$ cat src/rtl/fifo_axis_reader.sv
// fifo_axis_reader: pops words from a synchronous FIFO and presents them as a
// registered valid/ready stream framed into PACKET_LEN-beat packets. A flush
// request pads a partially filled packet with null beats (keep=0) so it closes.
module fifo_axis_reader #(
    parameter int T_DATA_WIDTH = 1,
    parameter int PACKET_LEN   = 4
) (
    input  logic                    clk,
    input  logic                    rst_n,
    input  logic                    empty_i,
    input  logic [T_DATA_WIDTH-1:0] read_data_i,
    output logic                    pop_o,
    input  logic                    flush_i,
    output logic [T_DATA_WIDTH-1:0] m_data_o,
    output logic                    m_valid_o,
    input  logic                    m_ready_i,
    output logic                    m_last_o,
    output logic                    m_keep_o
);

    localparam int CNT_W = (PACKET_LEN > 1) ? $clog2(PACKET_LEN) : 1;
    localparam logic [CNT_W-1:0] LAST_BEAT = CNT_W'(PACKET_LEN - 1);

    typedef enum logic {
        ST_RUN,
        ST_PAD
    } state_t;

    state_t                  state;
    state_t                  next_state;
    logic [CNT_W-1:0]        beat_cnt;
    logic                    slot_free;
    logic                    at_end;
    logic                    load;
    logic [T_DATA_WIDTH-1:0] load_data;
    logic                    load_keep;
    logic                    load_last;

    assign slot_free = !m_valid_o || m_ready_i;
    assign at_end    = (beat_cnt == LAST_BEAT);

    // Decide what (if anything) enters the output register this cycle and
    // where the FSM goes; a real FIFO word always wins over padding, so
    // queued data drains before a flush can take effect.
    always_comb begin
        next_state = state;
        pop_o      = 1'b0;
        load       = 1'b0;
        load_data  = '0;
        load_keep  = 1'b0;
        load_last  = 1'b0;
        case (state)
            ST_RUN: begin
                if (!empty_i && slot_free) begin
                    pop_o     = 1'b1;
                    load      = 1'b1;
                    load_data = read_data_i;
                    load_keep = 1'b1;
                    load_last = at_end;
                end else if (flush_i && empty_i && (beat_cnt != '0) && slot_free) begin
                    load      = 1'b1;
                    load_last = at_end;
                    if (!at_end) begin
                        next_state = ST_PAD;
                    end
                end
            end
            ST_PAD: begin
                if (slot_free) begin
                    load      = 1'b1;
                    load_last = at_end;
                    if (at_end) begin
                        next_state = ST_RUN;
                    end
                end
            end
            default: next_state = ST_RUN;
        endcase
        if (!rst_n) begin
            pop_o = 1'b0;
        end
    end

    // FSM state register.
    always_ff @(posedge clk or negedge rst_n) begin
        if (!rst_n) begin
            state <= ST_RUN;
        end else begin
            state <= next_state;
        end
    end

    // Beat position within the packet; wraps when the closing beat is loaded.
    always_ff @(posedge clk or negedge rst_n) begin
        if (!rst_n) begin
            beat_cnt <= '0;
        end else if (load) begin
            if (load_last) begin
                beat_cnt <= '0;
            end else begin
                beat_cnt <= beat_cnt + CNT_W'(1);
            end
        end
    end

    // Output register: replaced on load, emptied when consumed with nothing new.
    always_ff @(posedge clk or negedge rst_n) begin
        if (!rst_n) begin
            m_data_o  <= '0;
            m_valid_o <= 1'b0;
            m_last_o  <= 1'b0;
            m_keep_o  <= 1'b0;
        end else if (load) begin
            m_data_o  <= load_data;
            m_valid_o <= 1'b1;
            m_last_o  <= load_last;
            m_keep_o  <= load_keep;
        end else if (slot_free) begin
            m_valid_o <= 1'b0;
        end
    end

endmodule

$ cat config.mk
export PLATFORM = ihp-sg13g2
export DESIGN_NAME = fifo_axis_reader
export DESIGN_NICKNAME = d
export VERILOG_FILES = /design/src/rtl/fifo_axis_reader.sv
export SDC_FILE = /design/constraint.sdc
export NUM_CORES = 1
export LEC_CHECK = 0
export BUFFER_PORTS_ARGS = -buffer_cell sg13g2_buf_2
export CAP_MARGIN = 20
export CORE_AREA = 24 24 87 90
export CTS_CLUSTER_SIZE = 4
export DETAILED_ROUTE_END_ITERATION = 7
export DIE_AREA = 0 0 111 114
export GPL_ROUTABILITY_DRIVEN = 1
export PLACE_DENSITY_LB_ADDON = 0.3
export SETUP_SLACK_MARGIN = 0.15
export SYNTH_ARGS = -nofsm -noshare
export SYNTH_HDL_FRONTEND = slang
export SYNTH_SLANG_ARGS = --single-unit
$ cat constraint.sdc
create_clock -name clk -period 0.8 [get_ports clk]
set_input_delay 0.12 -clock clk [delete_from_list [all_inputs] [get_ports clk]]
set_output_delay 0.12 -clock clk [all_outputs]
set_load 0.05 [all_outputs]
Yosys cells after proc, flatten, opt, wreduce, memory -nomap -nowiden
Index checks and enable logic that the tools add are counted.
{ "word_totals": {"mem_bits_rw": 0, "latch_bits": 0, "in_bits": 6, "romBits": 0, "out_inout_bits": 5, "ff_bits": 7, "mem_count": 0, "wordCells": 39} }
{ "op_classes": {"shifts": 0, "multipliers": 0, "reduce_logical": 9, "div": 0, "addsub": 1, "n_bitwise": 1, "n_eq_ne": 1, "muxes": 21, "n_lt_le_gt_ge": 0} }
{ "op_table": {"columns": ["op", "n"], "rows": [
  ["$mux W1", 17],
  ["$pmux W1 S2", 3],
  ["$logic_and A1 B1 Y1", 4],
  ["$reduce_bool A2 Y1", 2],
  ["$add A2 B1 Y2 const B", 1],
  ["$eq A2 B2 Y1 const B", 1],
  ["$logic_not A1 Y1", 2],
  ["$mux W2", 1],
  ["$logic_or A1 B1 Y1", 1],
  ["$not A1 Y1", 1]
]} }

Longest topological paths before layout
Gate-level depths: netlist of the first run.
{ "depth": {"depth_word": 7, "ltp_mapped": 3, "mapped_depth_nobuf": 3} }

Worst setup path before layout of the first run
No wires, ideal clock.
{ "synth_path": {"kind": "reg-to-output", "from": "register m_valid_o", "to": "output pop_o", "t_arrival_ns": 0.788, "path_buffers": 0, "stages_incl_launch_ff": 4, "path_slack_ns": -0.108, "required_time_ns": 0.680, "path_cell_list": "dfrbpq_1 nor2b_2 nor3_1 and2_1"} }
{ "synth_via": {"elab_chain_len": 6} }
{ "synth_lines": {"columns": ["item", "line", "source"], "rows": [
  ["from (decl)", "15", "output logic m_valid_o,"],
  ["from (signal assigned)", "110", "m_valid_o <= 1'b0;"],
  ["from (signal assigned)", "115", "m_valid_o <= 1'b1;"],
  ["from (signal assigned)", "119", "m_valid_o <= 1'b0;"],
  ["$logic_not A1 Y1", "39", "assign slot_free = !m_valid_o || m_ready_i;"],
  ["$logic_or A1 B1 Y1", "39", null],
  ["$logic_and A1 B1 Y1", "54", "if (!empty_i && slot_free) begin"],
  ["$mux W1", "54", null],
  ["$mux W1", "52", "case (state)"],
  ["$mux W1", "79", "if (!rst_n) begin"],
  ["to (decl)", "12", "output logic pop_o,"]
]} }
No other way between the ends.

Worst setup path after layout of the first run
Same ends and word-level chain as after synthesis.

==> results of run 1 <==
[sequential cells by signal, summed over array words and instances (netlist names)]
register	count
beat_cnt	2
m_data_o	1
m_keep_o	1
m_last_o	1
m_valid_o	1
state	1
[synth_stat cells (all sizes together)]
cell | number | area, µm²
nor4 | 1 | 10.9
a21oi | 2 | 18.1
nor2b | 2 | 25.4
nor3 | 1 | 9.07
o21ai | 1 | 9.07
inv | 6 | 32.7
nand3b | 1 | 12.7
and2 | 1 | 9.07
xor2 | 1 | 14.5
dfrbpq | 7 | 343
nor2 | 1 | 7.26
a221oi | 2 | 29.0
or3 | 1 | 12.7
nand2 | 2 | 14.5
a21o | 5 | 63.5
[area by class of cell]
type | count | area [µm²] | area share [%]
inverter | 6 | 32.7 | 3.46
clock inverter | 1 | 5.44 | 0.577
clock buffer | 3 | 27.2 | 2.88
multi-input combinational | 21 | 250 | 26.5
timing repair buffer | 21 | 281 | 29.8
sequential | 7 | 347 | 36.7
[power breakdown]
part | internal (W) | switching [W]
sequential | 0.000667 | 0.0000533
clock | 0.0000779 | 0.0000856
combinational | 0.000260 | 0.000281
[layer usage]
| metal | up-vias | GRT usage, % | part of all wire, % |
|---|---|---|---|
| Metal5 | - | 0 | 0 |
| Metal4 | 0 | 0 | 2.0 |
| Metal3 | 5 | 2.50 | 38 |
| Metal2 | 118 | 4.47 | 60 |
| Metal1 | 172 | - | - |
[tightest hold or removal path: stages]
cell,delay (ns)
buf_2,0.07
nor3_2,0.04
a21o_1,0.07
[final timing paths]
| path | start | to | slack [ns] | depth (start not counted) |
|---|---|---|---|---|
| worst max-delay path | m_valid_o | pop_o | -0.05 | 4 |
| worst min-delay path | empty_i | m_keep_o | 0.19 | 3 |
| worst max register to register | m_valid_o | m_data_o | -0.02 | 5 |
| worst min register to register | m_data_o | m_data_o | 0.32 | 1 |
| max in group asynchronous | rst_n | m_last_o | 0.41 | 2 |
| min in group asynchronous | rst_n | state | 0.37 | 2 |
[layout by cell type (no fill, tap or decap)]
cell type | Yosys | layout
buf_8 | 0 | 4
buf_1 | 0 | 8
xor2_1 | 1 | 1
nor3_2 | 0 | 1
nand2_1 | 2 | 2
a21o_1 | 5 | 5
dfrbpq_2 | 0 | 2
nor2b_2 | 2 | 2
a21oi_1 | 2 | 1
nor2_1 | 1 | 1
buf_2 | 0 | 9
a221oi_1 | 2 | 2
buf_16 | 0 | 1
o21ai_1 | 1 | 1
inv_1 | 6 | 7
nor4_1 | 1 | 1
nand3b_1 | 1 | 1
or3_1 | 1 | 1
and2_2 | 0 | 1
buf_4 | 0 | 2
dfrbpq_1 | 7 | 5
a21oi_2 | 0 | 1
[stage by stage]
stage	setup TNS (ns)	instance area, µm²	setup WS, ns
after floorplan	0	622	0.0328
after global placement	0	749	0.0549
after detailed placement	0	749	0.0387
after CTS	-0.0755	885	-0.0755
after global routing	-0.440	943	-0.111
final	-0.109	943	-0.0451
[kinds of logic (layout without fill, tap and decap cells)]
group	Yosys count	in the layout	share of synthesized area [%]
and+or+nand+nor	10	10	16.6
DFF	7	7	56.1
buffers and inverters	6	31	5.34
AOI/OAI and AO/OA	10	10	19.6
xor gates and xnor gates	1	1	2.37
[repair_timing]
item,in CTS,in global routing
resized for setup,9,6
endpoints found under the setup margin,8,11
pin swaps,4,1
setup buffers,4,2
==> flow_summary.toml, run 1 <==
[cells_and_area]
area_growth_pct = 54.3
post-route-util_pct = 24.8
fillers = 277
n_antenna_cell = 0
final_nets = 66
stdcell_count = 59
drive_gt1_share_pct = 39.0

[worst_setup_path]
crit_fanout = 2
cp_top_family = "simple AND/OR/NAND/NOR gates"
critical_path.endpoint_type = "output pin"
timing.critical_path.cells = "nor2b_2, nor3_2, and2_2, buf_8"
slowest_stage = "dfrbpq_2"
start_kind = "register"
crit_arrival_ns = 0.73
crit_type = "register to output pin"
required_ns = 0.68
crit_buf_inv = 1
crit_path_max_incr_delay_ns = 0.19

[yosys]
yosys_warnings = 1
syn-cell-area_um2 = 611
synth_cell_types = 15
synth_area_per_cell_um2 = 18.0
postSynthCellCount = 34
ys_ff_latch = 7
syn_nets = 40
yosysSeqAreaShare_pct = 56.1

[global_routing]
grt_max_degree = 8
grt_pass1_vias = 316
antenna_found_initial = 0
grt_pass1_wl_um = 2150
grt.total_usage_pct = 1.68
overflow = 0

[cts]
clockBufferDepth = 2
worstSkewPairLatency_ns = 0.15
clkTransAtPathRegs_ns = 0.05
cts_tree = "done"
clock-sinks = 7
numCtsBuffers = 3
cts_max_level = 1
cts_root_buf = "buf_2"
cts_hold_buf = 0

[timing]
whs_ns = 0.193
timing.fmax_mhz = 1180
period_needed_ns = 0.845
hold_viol_final = 0
finClkSkew_ns = 0.00431
fin_ws_ns = -0.0451
post-route-period-util_pct = 106
slew_viol_final = 0
maxSlewHeadroom_pct = 92.0
finalSetupViolCount = 6
rsz0062_at_grt = "true"
fanout_violations = 0
worst_pin_slew_ns = 0.200

[hold_path]
hp-class = "input pin to register"

[power]
powerDensity_mw_per_mm2 = 1510
p_total_w = 0.00142
p_leak_nw = 182
irDropWorstVdd_v = 0.00702

[route]
dr.pass1.iters = 2
routed-via-count = 295
ant_nets = 0
wl_metal3_um = 533
route.metal4.wl_um = 28
remaining_drc_errors = 0
wl_metal2_um = 840
drt_iter0_drc = 34
wirelength_um = 1400
avgRoutedWirePerCell_um = 23.8
vias_per_cell = 5.00

[floorplanning]
coreArea_mm2 = 0.00380
die_h_um = 114
die_w_um = 111
rows = 16
io_pins = 11
fp.dieArea_mm2 = 0.0127
taps = 0
start_util_pct = 16.1

[outcome]
outcome = "finished with violations"
failed_checks = "setup timing"

[place]
gp_congestion = 0.472
portBuffers = 10
dp_hpwl_um = 1050
place_inst = 49

[job]
drv_cap = 0
No activity file was read; power rests on OpenSTA's default activity.
==> run 2: changes to the inputs <==
ABC_AREA = 1   (was not set)
==> run 2 against run 1 <==
The flow still finishes with violations (setup timing); clock power barely moved; highest routed layer is now Metal3; total power rose by 2.7%; register-to-register slack improved by 0.06 ns; critical path type unchanged; routed wire length fell by 11%; die area unchanged; final cell count rose by 5.1%; hold slack got worse by 0.050 ns; worst setup slack improved by 0.0038 ns; sequential share of layout area grew 2.9 points.
==> flow_summary.toml, run 2 <==
[outcome]
outcome = "finished with violations"
failed_checks = "setup timing"

[route]
remaining_drc_errors = 0
route.metal4.wl_um = 0
drt_iter0_drc = 19
vias_per_cell = 4.56
wirelength_um = 1250
avgRoutedWirePerCell_um = 20.1
ant_nets = 0
routed-via-count = 283
dr.pass1.iters = 2
wl_metal3_um = 584
wl_metal2_um = 661

[cells_and_area]
final_nets = 69
area_growth_pct = 38.7
seq_area_um2 = 345
layout_commonest_cell = "nand2_1"
largest_reg_flops = 2
multiInputGateArea_um2 = 265
fillers = 280
n_antenna_cell = 0
regMostFlops = "beat_cnt"
final_cell_mix = "nand2_1, buf_2, dfrbpq_1, nand2_2, buf_1"
drive_gt1_share_pct = 46.8
finalInstanceArea_um2 = 871
post-route-util_pct = 22.9

[cts]
numCtsBuffers = 3
clkTransAtPathRegs_ns = 0.04
clock-sinks = 7
cts_root_buf = "buf_2"
cts_max_level = 1
cts_hold_buf = 0
clockBufferDepth = 2
worstSkewPairLatency_ns = 0.15
cts_tree = "done"

[timing]
hold_viol_final = 0
maxSlewHeadroom_pct = 91.7
fin_ws_ns = -0.0413
finClkSkew_ns = 0.00881
worst_pin_slew_ns = 0.209
post-route-period-util_pct = 105
slew_viol_final = 0
rsz0062_at_grt = "true"
fin_setup_tns_ns = -0.0413
period_needed_ns = 0.841
timing.fmax_mhz = 1190
finalSetupViolCount = 1
fanout_violations = 0

[global_routing]
grt_pass1_vias = 315
grt_max_degree = 8
grt.total_usage_pct = 1.52
overflow = 0
antenna_found_initial = 0
grt_pass1_wl_um = 1920

[yosys]
postSynthCellCount = 42
ys_ff_latch = 7
syn_nets = 48
yosysMostFrequentCell = "nand2_1"
synth_common_cells = "nand2_1, dfrbpq_1, nand2_2"
synth_cell_types = 14
yosysSeqAreaShare_pct = 54.6
syn-cell-area_um2 = 628
synth_top_area_cell = "dfrbpq_1"
ys.flop_type = "dfrbpq_1"
synthTopCellsByArea = "dfrbpq_1, nand2_1, nand2_2"
yosys_warnings = 1
synth_area_per_cell_um2 = 14.9
synth_top_cell_area_share_pct = 54.6

[floorplanning]
taps = 0
io_pins = 11
coreArea_mm2 = 0.00380
fp.dieArea_mm2 = 0.0127
rows = 16
start_util_pct = 16.5
die_h_um = 114
die_w_um = 111

[power]
p_total_w = 0.00146
powerDensity_mw_per_mm2 = 1680
irDropWorstVdd_v = 0.00654
p_leak_nw = 187

[worst_setup_path]
crit_arrival_ns = 0.72
r2r_cells = 7
critical_path.endpoint_type = "output pin"
crit_type = "register to output pin"
start_kind = "register"
crit_fanout = 2
required_ns = 0.68

[hold_path]
hp-class = "input pin to register"
whs_path_depth = 3

[job]
drv_cap = 0

[place]
portBuffers = 10
place_area_um2 = 738
gp_congestion = 0.480
## run 2: area by class of cell
class | instances | share of cell area, %
sequential | 7 | 39.6
inverter | 6 | 5.00
multi-input combinational | 29 | 30.4
clock buffer | 3 | 3.13
timing repair buffer | 16 | 21.3
clock inverter | 1 | 0.625
## run 2: metrics by stage
stage               hold slack [ns]  std cells  worst slack, ns
finish                        0.144         62          -0.0413
global route                  0.147         62           -0.115
CTS                           0.135         58          -0.0900
detailed placement            0.277         53           0.0460
global placement              0.276         53           0.0394
floorplan                     0.217         42          0.00695
## run 2: repair_timing
action / 4_1_cts / 5_1_grt
setup buffers: 1 / 4
pin swaps: 1 / 1
resized for setup: 3 / 8
endpoints found under the setup margin: 7 / 9
## run 2: logic make-up (layout without fill, tap and decap cells)
| logic type | count (synthesis) | count (layout) | synth area share, % |
|---|---|---|---|
| flops | 7 | 7 | 54.6 |
| compound gates | 1 | 1 | 1.45 |
| buf+inv | 6 | 26 | 6.07 |
| simple gates | 28 | 28 | 37.9 |
## run 2: critical path: stages (launching register included)
cell	delay [ns]
dfrbpq_2	0.19
nor2b_2	0.08
nor3_2	0.10
inv_2	0.05
nor2b_2	0.06
buf_8	0.09
## run 2: per-layer routing
metal,part of all wire (%),vias up,track usage (%)
Metal2,53,111,3.09
Metal1,-,172,-
Metal4,0,0,0
Metal3,47,0,2.98
Metal5,0,-,0
## run 2: worst paths after layout
path,start,end,slack (ns)
setup / recovery,m_valid_o,pop_o,-0.04
hold / removal,read_data_i,m_data_o,0.14
setup reg to reg,m_valid_o,m_data_o,0.04
hold reg to reg,m_keep_o,m_keep_o,0.29
max in group asynchronous,rst_n,m_keep_o,0.40
min in group asynchronous,rst_n,m_last_o,0.37
## run 2: power breakdown
group / total [W] / internal (W) / switching, W
logic: 0.000556 / 0.000237 / 0.000318
clock network: 0.000163 / 0.0000779 / 0.0000851
registers: 0.000744 / 0.000681 / 0.0000636
